`src/rtl/div_pkg.sv`:
```
// Shared constants and state encoding for the sequential signed divider.
package div_pkg;

   localparam int DIV_WIDTH = 32;
   localparam int DIV_ITER  = 32;
   localparam int DIV_CNT_W = 5;

   typedef enum logic [1:0] {
      S_IDLE    = 2'b00,
      S_ITER    = 2'b01,
      S_SIGNFIX = 2'b10,
      S_DONE    = 2'b11
   } div_state_e;

endpackage

```
`src/rtl/div_step.sv`:
```
// One combinational restoring-division step on unsigned magnitudes.
module div_step #(
   parameter int WIDTH = 32
) (
   input  logic [WIDTH-1:0] rem_i,
   input  logic [WIDTH-1:0] dq_i,
   input  logic [WIDTH-1:0] divisor_i,
   output logic [WIDTH-1:0] rem_o,
   output logic [WIDTH-1:0] dq_o
);

   logic [WIDTH:0] shifted;
   logic [WIDTH:0] diff;
   logic           ge;

   // One extra bit keeps the compare exact when the divisor is >= 2^(WIDTH-1)
   assign shifted = {rem_i, dq_i[WIDTH-1]};
   assign diff    = shifted - {1'b0, divisor_i};
   assign ge      = shifted >= {1'b0, divisor_i};
   assign rem_o   = ge ? diff[WIDTH-1:0] : shifted[WIDTH-1:0];
   assign dq_o    = {dq_i[WIDTH-2:0], ge};

endmodule

```
`src/rtl/div_unit.sv`:
```
// Sequential signed divider: LO=quotient, HI=remainder, DivZero on B==0.
// Define DIV_DIVU_EN to add the DivUnsigned input for unsigned division.
module div_unit
   import div_pkg::*;
#(
   parameter int WIDTH = DIV_WIDTH,
   parameter int ITER  = DIV_ITER
) (
   input  logic             clock,
   input  logic             reset,
   input  logic             DivCtrl,
`ifdef DIV_DIVU_EN
   input  logic             DivUnsigned,
`endif
   input  logic [WIDTH-1:0] A,
   input  logic [WIDTH-1:0] B,
   output logic [WIDTH-1:0] HI,
   output logic [WIDTH-1:0] LO,
   output logic             DivBusy,
   output logic             DivDone,
   output logic             DivZero
);

   div_state_e             state_q;
   logic [DIV_CNT_W-1:0]   cnt_q;
   logic [WIDTH-1:0]       rem_q, dq_q, dvs_q, hi_q, lo_q;
   logic [WIDTH-1:0]       rem_d, dq_d;
   logic                   sa_q, sb_q, zero_q;
   logic                   busy_q, done_q, dz_q;
   logic                   uns;
   logic                   neg_a, neg_b;

`ifdef DIV_DIVU_EN
   assign uns = DivUnsigned;
`else
   assign uns = 1'b0;
`endif

   assign neg_a = A[WIDTH-1] & ~uns;
   assign neg_b = B[WIDTH-1] & ~uns;

   div_step #(.WIDTH(WIDTH)) u_step (
      .rem_i     (rem_q),
      .dq_i      (dq_q),
      .divisor_i (dvs_q),
      .rem_o     (rem_d),
      .dq_o      (dq_d)
   );

   always_ff @(posedge clock or negedge reset) begin
      if (!reset) begin
         state_q <= S_IDLE;
         cnt_q   <= '0;
         rem_q   <= '0;
         dq_q    <= '0;
         dvs_q   <= '0;
         hi_q    <= '0;
         lo_q    <= '0;
         sa_q    <= 1'b0;
         sb_q    <= 1'b0;
         zero_q  <= 1'b0;
         busy_q  <= 1'b0;
         done_q  <= 1'b0;
         dz_q    <= 1'b0;
      end else begin
         case (state_q)
            S_IDLE: begin
               done_q <= 1'b0;
               dz_q   <= 1'b0;
               if (DivCtrl) begin
                  sa_q    <= neg_a;
                  sb_q    <= neg_b;
                  dq_q    <= neg_a ? -A : A;
                  dvs_q   <= neg_b ? -B : B;
                  rem_q   <= '0;
                  cnt_q   <= DIV_CNT_W'(ITER - 1);
                  busy_q  <= 1'b1;
                  zero_q  <= (B == '0);
                  state_q <= (B == '0) ? S_DONE : S_ITER;
               end
            end
            S_ITER: begin
               rem_q <= rem_d;
               dq_q  <= dq_d;
               cnt_q <= cnt_q - 1'b1;
               if (cnt_q == '0) state_q <= S_SIGNFIX;
            end
            S_SIGNFIX: begin
               // Truncating semantics: remainder takes the dividend's sign
               lo_q    <= (sa_q ^ sb_q) ? -dq_q : dq_q;
               hi_q    <= sa_q ? -rem_q : rem_q;
               state_q <= S_DONE;
            end
            S_DONE: begin
               done_q  <= 1'b1;
               dz_q    <= zero_q;
               busy_q  <= 1'b0;
               state_q <= S_IDLE;
            end
            default: state_q <= S_IDLE;
         endcase
      end
   end

   assign HI      = hi_q;
   assign LO      = lo_q;
   assign DivBusy = busy_q;
   assign DivDone = done_q;
   assign DivZero = dz_q;

endmodule

```
`config.mk`:
```
export PLATFORM = ihp-sg13g2
export DESIGN_NAME = div_unit
export DESIGN_NICKNAME = d
export VERILOG_FILES = /design/src/rtl/div_pkg.sv /design/src/rtl/div_step.sv /design/src/rtl/div_unit.sv
export SDC_FILE = /design/constraint.sdc
export NUM_CORES = 1
export LEC_CHECK = 0
export ABC_AREA = 1
export BUFFER_PORTS_ARGS = -buffer_cell sg13g2_buf_2
export CORE_AREA = 24 24 197 217
export CTS_BUF_LIST = sg13g2_buf_2 sg13g2_buf_4 sg13g2_buf_8
export DETAILED_ROUTE_END_ITERATION = 8
export DIE_AREA = 0 0 221 241
export PLACE_DENSITY_LB_ADDON = 0.25
export SLEW_MARGIN = 20
export SYNTH_ARGS = -nofsm -noshare
export SYNTH_HDL_FRONTEND = slang
export SYNTH_SLANG_ARGS = --single-unit
```
`constraint.sdc`:
```
create_clock -name clock -period 3.1 [get_ports clock]
set_input_delay 0.155 -clock clock [delete_from_list [all_inputs] [get_ports clock]]
set_output_delay 0.155 -clock clock [all_outputs]
set_load 0.02 [all_outputs]
```
==> flow_metrics.env, run 1 <==
export IMPL_status="finished, violations left"
export IMPL_violations="fanout limit, setup timing"
export IMPL_grt_ovfl_total=0
export IMPL_wl_metal2_mm=21.60
export IMPL_grt_pass1_wl_mm=61.03
export IMPL_fin_nets=1766
export IMPL_cts_hold_buf=0
export IMPL_cp_start_kind="register"
export IMPL_rsz0062_at_grt="yes"
export IMPL_ys_flop_type="dfrbpq_1"
export IMPL_max_slew_margin_pct=80.22
export IMPL_drcViolationCount=0
export IMPL_slew_viol_final=0
export IMPL_postRouteAntennaNets=0
export IMPL_use_metal4_pct=0.2800
export IMPL_syn_num_nets=1466
export IMPL_crit_path_end_kind="register"
export IMPL_r2r_worst_path_cells=36
export IMPL_leakage_nw=752.6
export IMPL_layout_setup_ws_ns=-0.04873
export IMPL_num_tap_cells=0
export IMPL_synth_top_area_share_pct=43.04
export IMPL_wirelength_mm=40.10
export IMPL_grt_max_degree=17
export IMPL_use_metal3_pct=14.54
export IMPL_hold_path_class="input pin to asynchronous set/reset pin"
export IMPL_wl_metal3_mm=16.61
export IMPL_tightest_slew_ns=0.4959
export IMPL_cp_data_required_time_ns=3.29
export IMPL_synth_area_top_cells="dfrbpq_1 (43%), nor2_1 (8.1%), a21oi_1 (8.0%), xnor2_1 (7.2%), nand2_1 (6.8%)"
export IMPL_final_util_pct=70.28
export IMPL_vias=10149
export IMPL_timing_final_crit_share_pct=101.6
export IMPL_design_portCount=134
export IMPL_max_freq_mhz=317.6
export IMPL_n_antenna_cell=0
export IMPL_io_buffer_count=133
export IMPL_wl_per_cell_um=23.45
export IMPL_cap_violations=0
export IMPL_clock_path_buffers=3
export IMPL_wl_metal4_mm=1.890
export IMPL_cp_arrival_ns=3.34
export IMPL_clk_latency_ns=0.31
export IMPL_drt_iter0_markers=548
export IMPL_ys_seq_area_share_pct=43.04
export IMPL_grtUsagemetal2_pct=25.02
export IMPL_ys_ff_latch=173
export IMPL_grt_pass1_vias=9575
export IMPL_critical_path_class="register to register"
export IMPL_drv_fanout=1
export IMPL_clock_sinks=173
export IMPL_slowest_stage="dfrbpq_2"
export IMPL_ys_types=34
export IMPL_finClkSkew_ns=0.005697
export IMPL_synth_top_cell_by_area="dfrbpq_1"
export IMPL_vias_per_cell=5.935
export IMPL_cts_buffers=49
export IMPL_dp_hpwl_mm=30.61
export IMPL_die_h_um=241
export IMPL_grt_use_total_pct=9.689
export IMPL_htreeDepth=5
export IMPL_cp_common_cell="buf_1"
export IMPL_final_cells=1710
export IMPL_cts_tree="built"
export IMPL_syn_avg_cell_area_um2=14.08
export IMPL_ir_worst_vdd_uv=10500
export IMPL_die_area_um2=53260
export IMPL_critPathMaxFanout=4
export IMPL_placementRows=50
export IMPL_dpl_cell_count=1576
export IMPL_antenna_found_initial=0
export IMPL_fillers=1587
export IMPL_min_period_ns=3.149
export IMPL_die_w_um=221
export IMPL_synth_warnings=1
export IMPL_clkTransAtPathRegs_ns=0.03
export IMPL_coreArea_um2=32660
export IMPL_start_util_pct=60.30
export IMPL_final_hold_viol_count=0
export IMPL_grt_busiest_layer="Metal2"
export IMPL_critPathMaxStageDelay_ns=0.22
export IMPL_area_growth_pct=16.55
export IMPL_netlist_instances=1399
export IMPL_firstDrtPassIters=6
export IMPL_gp_congestion=0.5494
export IMPL_clock_root_buffer="buf_8"
export IMPL_netlist_area_um2=19690
export IMPL_powerDensity_nw_per_um2=542.1
export IMPL_drive_above_1_share_pct=19.12
export IMPL_report_final_setup_viol=1
==> power breakdown <==
| group | switching, W | internal, W | total [W] |
|---|---|---|---|
| sequential | 0.000528 | 0.00450 | 0.00503 |
| combinational | 0.00317 | 0.00239 | 0.00556 |
| clock | 0.000676 | 0.00117 | 0.00185 |
| total | 0.00438 | 0.00807 | 0.0124 |
==> routing by layer <==
metal	up-vias	share of wire, %
Metal4	0	4.7
Metal2	4570	54
Metal3	319	41
Metal1	5260	-
Metal5	-	0
==> metrics by stage <==
step                      setup TNS (ns)  total power, W  worst slack (ns)  hold WS [ns]  area (um^2)
after floorplan                        0        0.008809            0.4745        0.2520        19690
after global placement                 0        0.009756            0.1220        0.2792        20870
after detailed placement        -0.05751        0.009932          -0.01600        0.2890        20870
after CTS                              0         0.01179           0.02302       0.03139        22100
after global routing              -4.536         0.01328           -0.2593       0.03057        22950
final                           -0.04873         0.01244          -0.04873       0.06354        22950
==> timing repair <==
| action | CTS | global route |
|---|---|---|
| setup endpoints to repair | 21 | 41 |
| resized for setup | 1 | 62 |
| pin swaps | 0 | 30 |
| setup buffers | 0 | 76 |
==> flip-flops by register name (all words and copies together), names as in the netlist, 2 cells and up <==
name	flops
HI	32
LO	32
dq_q	32
dvs_q	32
rem_q	32
cnt_q	5
state_q	2
==> cell usage after synthesis (4+ instances only) <==
| master | count |
|---|---|
| buf_8 | 18 |
| nor2b_1 | 22 |
| inv_2 | 20 |
| dfrbpq_1 | 173 |
| nor2_2 | 25 |
| nor2_1 | 219 |
| xor2_1 | 22 |
| nand3_1 | 31 |
| xnor2_1 | 98 |
| nor3_1 | 4 |
| nand2_2 | 18 |
| a22oi_1 | 33 |
| nand2b_1 | 20 |
| o21ai_1 | 129 |
| nor3_2 | 14 |
| buf_4 | 6 |
| inv_1 | 113 |
| nand2_1 | 185 |
| nand4_1 | 5 |
| buf_1 | 44 |
| a21oi_2 | 5 |
| a21oi_1 | 173 |
==> placed cells by master, fill, tap and decap left out, types with 22 or more instances in the layout <==
cell	count
dfrbpq_1	166
o21ai_1	129
xor2_1	22
nand2_1	163
nand3_1	31
buf_2	135
a22oi_1	33
nor2_1	218
buf_8	60
xnor2_1	98
buf_1	171
a21oi_1	171
nor2_2	26
nand2_2	40
inv_1	125
==> logic make-up after synthesis <==
family | after synthesis | synth area share (%)
flops | 173 | 43.04
buf+inv | 208 | 8.753
simple gates | 555 | 23.06
compound gates | 343 | 16.30
xor+xnor | 120 | 8.845
==> worst paths after layout <==
check	startpoint	to	slack, ns
worst max-delay path	rem_q[1]	rem_q[15]	-0.05
min in group clock	B[0]	dvs_q[0]	0.07
max in group asynchronous	reset	dvs_q[10]	2.04
worst max register to register	rem_q[1]	rem_q[15]	-0.05
worst min-delay path	reset	LO[2]	0.06
worst min register to register	DivDone	DivDone	0.29
==> worst max-delay path, delay by kind of cell (launching register included) <==
| family | cells | cell delay (ns) |
|---|---|---|
| AOI/OAI and AO/OA | 2 | 0.25 |
| xor gates and xnor gates | 1 | 0.10 |
| buffers and inverters | 19 | 1.34 |
| DFF | 1 | 0.22 |
| and+or+nand+nor | 14 | 1.09 |
==> final cells by class <==
cell class              count  area, um^2  share of cell area, %
multi-input cells        1018        9611                  41.87
flip-flops and latches    173        8488                  36.98
repair buffers            318        2771                  12.07
clock buffers              49        1156                  5.036
inverters                 139       856.4                  3.731
clock inverters            13       70.76                 0.3083
No activity file was read; power rests on OpenSTA's default activity.
==> run 2, diff against run 1 <==
--- a/config.mk
+++ b/config.mk
@@ -12,6 +12,7 @@
 export DETAILED_ROUTE_END_ITERATION = 8
 export DIE_AREA = 0 0 221 241
 export PLACE_DENSITY_LB_ADDON = 0.25
+export SETUP_SLACK_MARGIN = 0.5
 export SLEW_MARGIN = 20
 export SYNTH_ARGS = -nofsm -noshare
 export SYNTH_HDL_FRONTEND = slang
==> flow_metrics.env, run 2 (synthesized netlist as in run 1, its figures left out) <==
export IMPL_wirelength_mm=85.05
export IMPL_timing_final_crit_share_pct=146.3
export IMPL_placementRows=50
export IMPL_wl_metal2_mm=33.20
export IMPL_cap_violations=0
export IMPL_fin_setup_tns_ns=-39.04
export IMPL_violations="fanout limit, setup timing"
export IMPL_clkTransAtPathRegs_ns=0.04
export IMPL_ir_worst_vdd_uv=22040
export IMPL_grt_ovfl_total=0
export IMPL_crit_path_end_kind="register"
export IMPL_r2r_start="rem_q[1]"
export IMPL_vias_per_cell=7.056
export IMPL_cp_common_cell="buf_1"
export IMPL_fin_nets=2471
export IMPL_drive_above_1_share_pct=22.48
export IMPL_hold_path_class="input pin to register"
export IMPL_die_w_um=221
export IMPL_wl_per_cell_um=35.22
export IMPL_startpoint="rem_q[1]"
export IMPL_max_slew_margin_pct=79.44
export IMPL_report_final_setup_viol=67
export IMPL_cts_buffers=49
export IMPL_whs_ns=0.09158
export IMPL_reg2reg_to="HI[6]"
export IMPL_cp_start_kind="register"
export IMPL_design_portCount=134
export IMPL_clk_latency_ns=0.32
export IMPL_cts_hold_buf=0
export IMPL_layout_commonest_cell="buf_1"
export IMPL_dp_hpwl_mm=29.83
export IMPL_io_buffer_count=133
export IMPL_area_growth_pct=48.14
export IMPL_cts_tree="built"
export IMPL_wl_metal4_mm=22.48
export IMPL_powerDensity_nw_per_um2=570.6
export IMPL_firstDrtPassIters=6
export IMPL_cp_data_required_time_ns=3.29
export IMPL_drcViolationCount=0
export IMPL_critPathMaxStageDelay_ns=0.22
export IMPL_layout_setup_ws_ns=-1.436
export IMPL_final_hold_viol_count=0
export IMPL_finClkSkew_ns=0.01839
export IMPL_postRouteAntennaNets=0
export IMPL_drt_iter0_markers=2750
export IMPL_clock_path_buffers=3
export IMPL_slowest_stage="dfrbpq_2"
export IMPL_grt_use_total_pct=15.48
export IMPL_grt_max_degree=17
export IMPL_grt_pass1_vias=13382
export IMPL_endpoint="HI[6]"
export IMPL_mostFrequentLayoutCells="buf_1 (720), buf_2 (260), nor2_1 (203), dfrbpq_1 (165), a21oi_1 (160)"
export IMPL_r2r_worst_path_cells=43
export IMPL_leakage_nw=536.1
export IMPL_gp_congestion=0.5495
export IMPL_vias=17041
export IMPL_die_area_um2=53260
export IMPL_drv_fanout=1
export IMPL_slew_viol_final=0
export IMPL_start_util_pct=60.30
export IMPL_antenna_found_initial=0
export IMPL_status="finished, violations left"
export IMPL_grt_pass1_wl_mm=94.68
export IMPL_wl_metal3_mm=28.20
export IMPL_tightest_slew_ns=0.5155
export IMPL_die_h_um=241
export IMPL_cp_arrival_ns=4.72
export IMPL_clock_sinks=173
export IMPL_num_tap_cells=0
export IMPL_reg2reg_setup_slack_ns=-1.44
export IMPL_max_freq_mhz=220.5
export IMPL_critical_path_class="register to register"
export IMPL_place_ws_ns=-0.04933
export IMPL_htreeDepth=5
export IMPL_clock_root_buffer="buf_8"
export IMPL_n_antenna_cell=0
export IMPL_coreArea_um2=32660
export IMPL_rsz0062_at_grt="yes"
export IMPL_critPathMaxFanout=4
export IMPL_min_period_ns=4.536
==> run 2: worst max-delay path, delay by kind of cell (launching register included) <==
kind | cells | cell delay [ns]
compound gates | 1 | 0.14
simple gates | 4 | 0.49
xor+xnor | 1 | 0.19
buf+inv | 37 | 3.35
flops | 1 | 0.22
==> run 2: where the power goes <==
group / switching (W) / total (W) / internal (W)
registers: 0.000704 / 0.00520 / 0.00450
logic: 0.00556 / 0.00945 / 0.00390
clock network: 0.000815 / 0.00199 / 0.00117
==> run 2: worst min path at each step <==
| stage | startpoint | endpoint | slack (ns) | depth (start not counted) |
|---|---|---|---|---|
| after floorplan | reset | DivBusy | 0.25 | 0 |
| after global placement | cnt_q[2] | cnt_q[2] | 0.28 | 2 |
| after detailed placement | cnt_q[4] | cnt_q[4] | 0.29 | 2 |
| after CTS | B[0] | dvs_q[0] | 0.01 | 3 |
| after global routing | B[22] | dvs_q[22] | 0.06 | 3 |
| final | B[22] | dvs_q[22] | 0.09 | 3 |
==> run 2: layer usage <==
layer | part of all wire (%) | track usage (%)
Metal5 | 1.4 | 0
Metal4 | 26 | 6.217
Metal3 | 33 | 19.06
Metal2 | 39 | 39.51
==> run 2: layout make-up <==
cell class                 instances  area [um^2]
clock buffer                      49         1156
clock inverter                    13        70.76
fill                             816         3485
inverter                         139        938.0
multi-input combinational       1018         9778
sequential                       173         8490
timing repair buffer            1023         8742
==> run 2: repair_timing <==
action,4_1_cts,5_1_grt
gates resized for setup,66,257
setup endpoints to repair,52,83
cloned,0,0
setup buffers,600,173
pin swaps,46,89
==> run 2: stage by stage <==
step                instances  cell area (um^2)  total power [W]  utilization (%)
global route             2415             29170          0.01698            89.33
CTS                      2242             26820          0.01329            82.12
finish                   2415             29170          0.01665            89.33
detailed placement       1580             20900         0.009873            64.01
global placement         1580             20900         0.009737            64.01
floorplan                1399             19700         0.008815                -
==> run 3, diff against run 2 <==
--- a/config.mk
+++ b/config.mk
@@ -7,10 +7,10 @@
 export LEC_CHECK = 0
 export ABC_AREA = 1
 export BUFFER_PORTS_ARGS = -buffer_cell sg13g2_buf_2
-export CORE_AREA = 24 24 197 217
+export CORE_AREA = 24 24 206 227
 export CTS_BUF_LIST = sg13g2_buf_2 sg13g2_buf_4 sg13g2_buf_8
 export DETAILED_ROUTE_END_ITERATION = 8
-export DIE_AREA = 0 0 221 241
+export DIE_AREA = 0 0 230 251
 export PLACE_DENSITY_LB_ADDON = 0.25
 export SETUP_SLACK_MARGIN = 0.5
 export SLEW_MARGIN = 20
==> constraint.sdc (replaced) <==
create_clock -name clock -period 3.85 [get_ports clock]
set_input_delay 0.1925 -clock clock [delete_from_list [all_inputs] [get_ports clock]]
set_output_delay 0.1925 -clock clock [all_outputs]
set_load 0.02 [all_outputs]
==> flow_metrics.env, run 3 (synthesized netlist as in run 1, its figures left out) <==
export IMPL_status="finished, violations left"
export IMPL_violations="fanout limit"
export IMPL_clock_sinks=173
export IMPL_min_period_ns=3.020
export IMPL_start_util_pct=54.03
export IMPL_vias=9593
export IMPL_dpl_cell_count=1572
export IMPL_critPathMaxFanout=5
export IMPL_cp_data_required_time_ns=4.04
export IMPL_grt_busiest_layer="Metal2"
export IMPL_antenna_found_initial=0
export IMPL_fin_setup_tns_ns=0
export IMPL_use_metal4_pct=0.1145
export IMPL_n_antenna_cell=0
export IMPL_coreArea_um2=36450
export IMPL_grtUsagemetal2_pct=22.90
export IMPL_hold_path_class="input pin to register"
export IMPL_grt_use_total_pct=8.879
export IMPL_drt_iter0_markers=320
export IMPL_area_growth_pct=12.22
export IMPL_mostFrequentLayoutCells="nor2_1 (219), nand2_1 (185), a21oi_1 (173), dfrbpq_1 (169), buf_2 (137)"
export IMPL_slowest_stage="dfrbpq_2"
export IMPL_final_cells=1637
export IMPL_grt_ovfl_total=0
export IMPL_die_h_um=251
export IMPL_cp_arrival_ns=3.21
export IMPL_use_metal3_pct=13.50
export IMPL_drive_above_1_share_pct=17.53
export IMPL_clkTransAtPathRegs_ns=0.03
export IMPL_die_area_um2=57730
export IMPL_cp_start_kind="register"
export IMPL_cap_violations=0
export IMPL_drcViolationCount=0
export IMPL_critical_path_class="register to register"
export IMPL_gp_congestion=0.5147
export IMPL_dp_hpwl_mm=30.17
export IMPL_max_freq_mhz=331.2
export IMPL_clock_path_buffers=3
export IMPL_firstDrtPassIters=4
export IMPL_cts_buffers=49
export IMPL_io_buffer_count=133
export IMPL_critPathMaxStageDelay_ns=0.22
export IMPL_fin_nets=1693
export IMPL_drv_fanout=1
export IMPL_layout_commonest_cell="nor2_1"
export IMPL_num_tap_cells=0
export IMPL_placementRows=53
export IMPL_final_util_pct=60.64
export IMPL_place_ws_ns=0.6324
export IMPL_htreeDepth=5
export IMPL_grt_pass1_wl_mm=60.83
export IMPL_report_final_setup_viol=0
export IMPL_powerDensity_nw_per_um2=428.9
export IMPL_tightest_slew_ns=0.5188
export IMPL_postRouteAntennaNets=0
export IMPL_vias_per_cell=5.860
export IMPL_slew_viol_final=0
export IMPL_final_hold_viol_count=0
export IMPL_ir_worst_vdd_uv=17790
export IMPL_cp_common_cell="nor2_2"
export IMPL_clk_latency_ns=0.31
export IMPL_max_slew_margin_pct=79.31
export IMPL_cts_tree="built"
export IMPL_wl_per_cell_um=23.46
export IMPL_cts_hold_buf=0
export IMPL_crit_path_end_kind="register"
export IMPL_clock_root_buffer="buf_8"
export IMPL_grt_max_degree=17
export IMPL_wirelength_mm=38.40
export IMPL_finClkSkew_ns=0.006226
export IMPL_rsz0062_at_grt="no"
export IMPL_layout_setup_ws_ns=0.8304
export IMPL_design_portCount=134
export IMPL_die_w_um=230
export IMPL_timing_final_crit_share_pct=78.43
export IMPL_grt_pass1_vias=9669
export IMPL_leakage_nw=1017
run 3: cell type report:
type / count / area (um^2)
Inverter: 139 / 847.3
Clock buffer: 49 / 1156
Fill cell: 1981 / 14350
Clock inverter: 13 / 70.76
Multi-Input combinational cell: 1018 / 9502
Sequential cell: 173 / 8482
Timing Repair Buffer: 245 / 2041
run 3: what timing repair did:
action                                  in CTS  in global routing
gates resized for setup                      0                 13
endpoints found under the setup margin       0                 30
setup buffers                                0                  3
run 3: routing by layer:
metal | wire (um) | part of all wire (%)
Metal5 | 0 | 0
Metal4 | 933 | 2.4
Metal3 | 16430 | 43
Metal2 | 21040 | 55
run 3: final timing paths:
path                            startpoint   endpoint  slack, ns  depth (start not counted)
worst max-delay path              rem_q[0]     HI[31]       0.83                         32
worst min-delay path                 B[17]  dvs_q[17]        0.1                          3
worst max register to register    rem_q[0]     HI[31]       0.83                         32
worst min register to register    cnt_q[4]   cnt_q[4]       0.30                          2
max in group asynchronous            reset     HI[19]       2.54                          6
min in group asynchronous            reset      LO[4]       0.11                          1
run 3: through the flow:
| step | hold slack (ns) | total power [W] | cell area (um^2) |
|---|---|---|---|
| 6_report | 0.09903 | 0.009479 | 22100 |
| 5_1_grt | 0.07822 | 0.01016 | 22100 |
| 4_1_cts | 0.07332 | 0.009460 | 22040 |
| 3_5_place_dp | 0.2866 | 0.007942 | 20810 |
| 3_3_place_gp | 0.2822 | 0.007831 | 20810 |
| 2_1_floorplan | 0.2687 | 0.007093 | 19690 |
run 3: power by group:
group | total [W] | internal (W) | switching [W]
clock | 0.00150 | 0.000942 | 0.000556
combinational | 0.00394 | 0.00157 | 0.00236
sequential | 0.00405 | 0.00362 | 0.000421
run 3: critical path, delay by kind of cell (launching register included):
kind | cells | cell delay [ns]
AOI/OAI and AO/OA | 3 | 0.25
and+or+nand+nor | 21 | 2.03
buffers and inverters | 7 | 0.26
xor gates and xnor gates | 1 | 0.11
DFF | 1 | 0.22
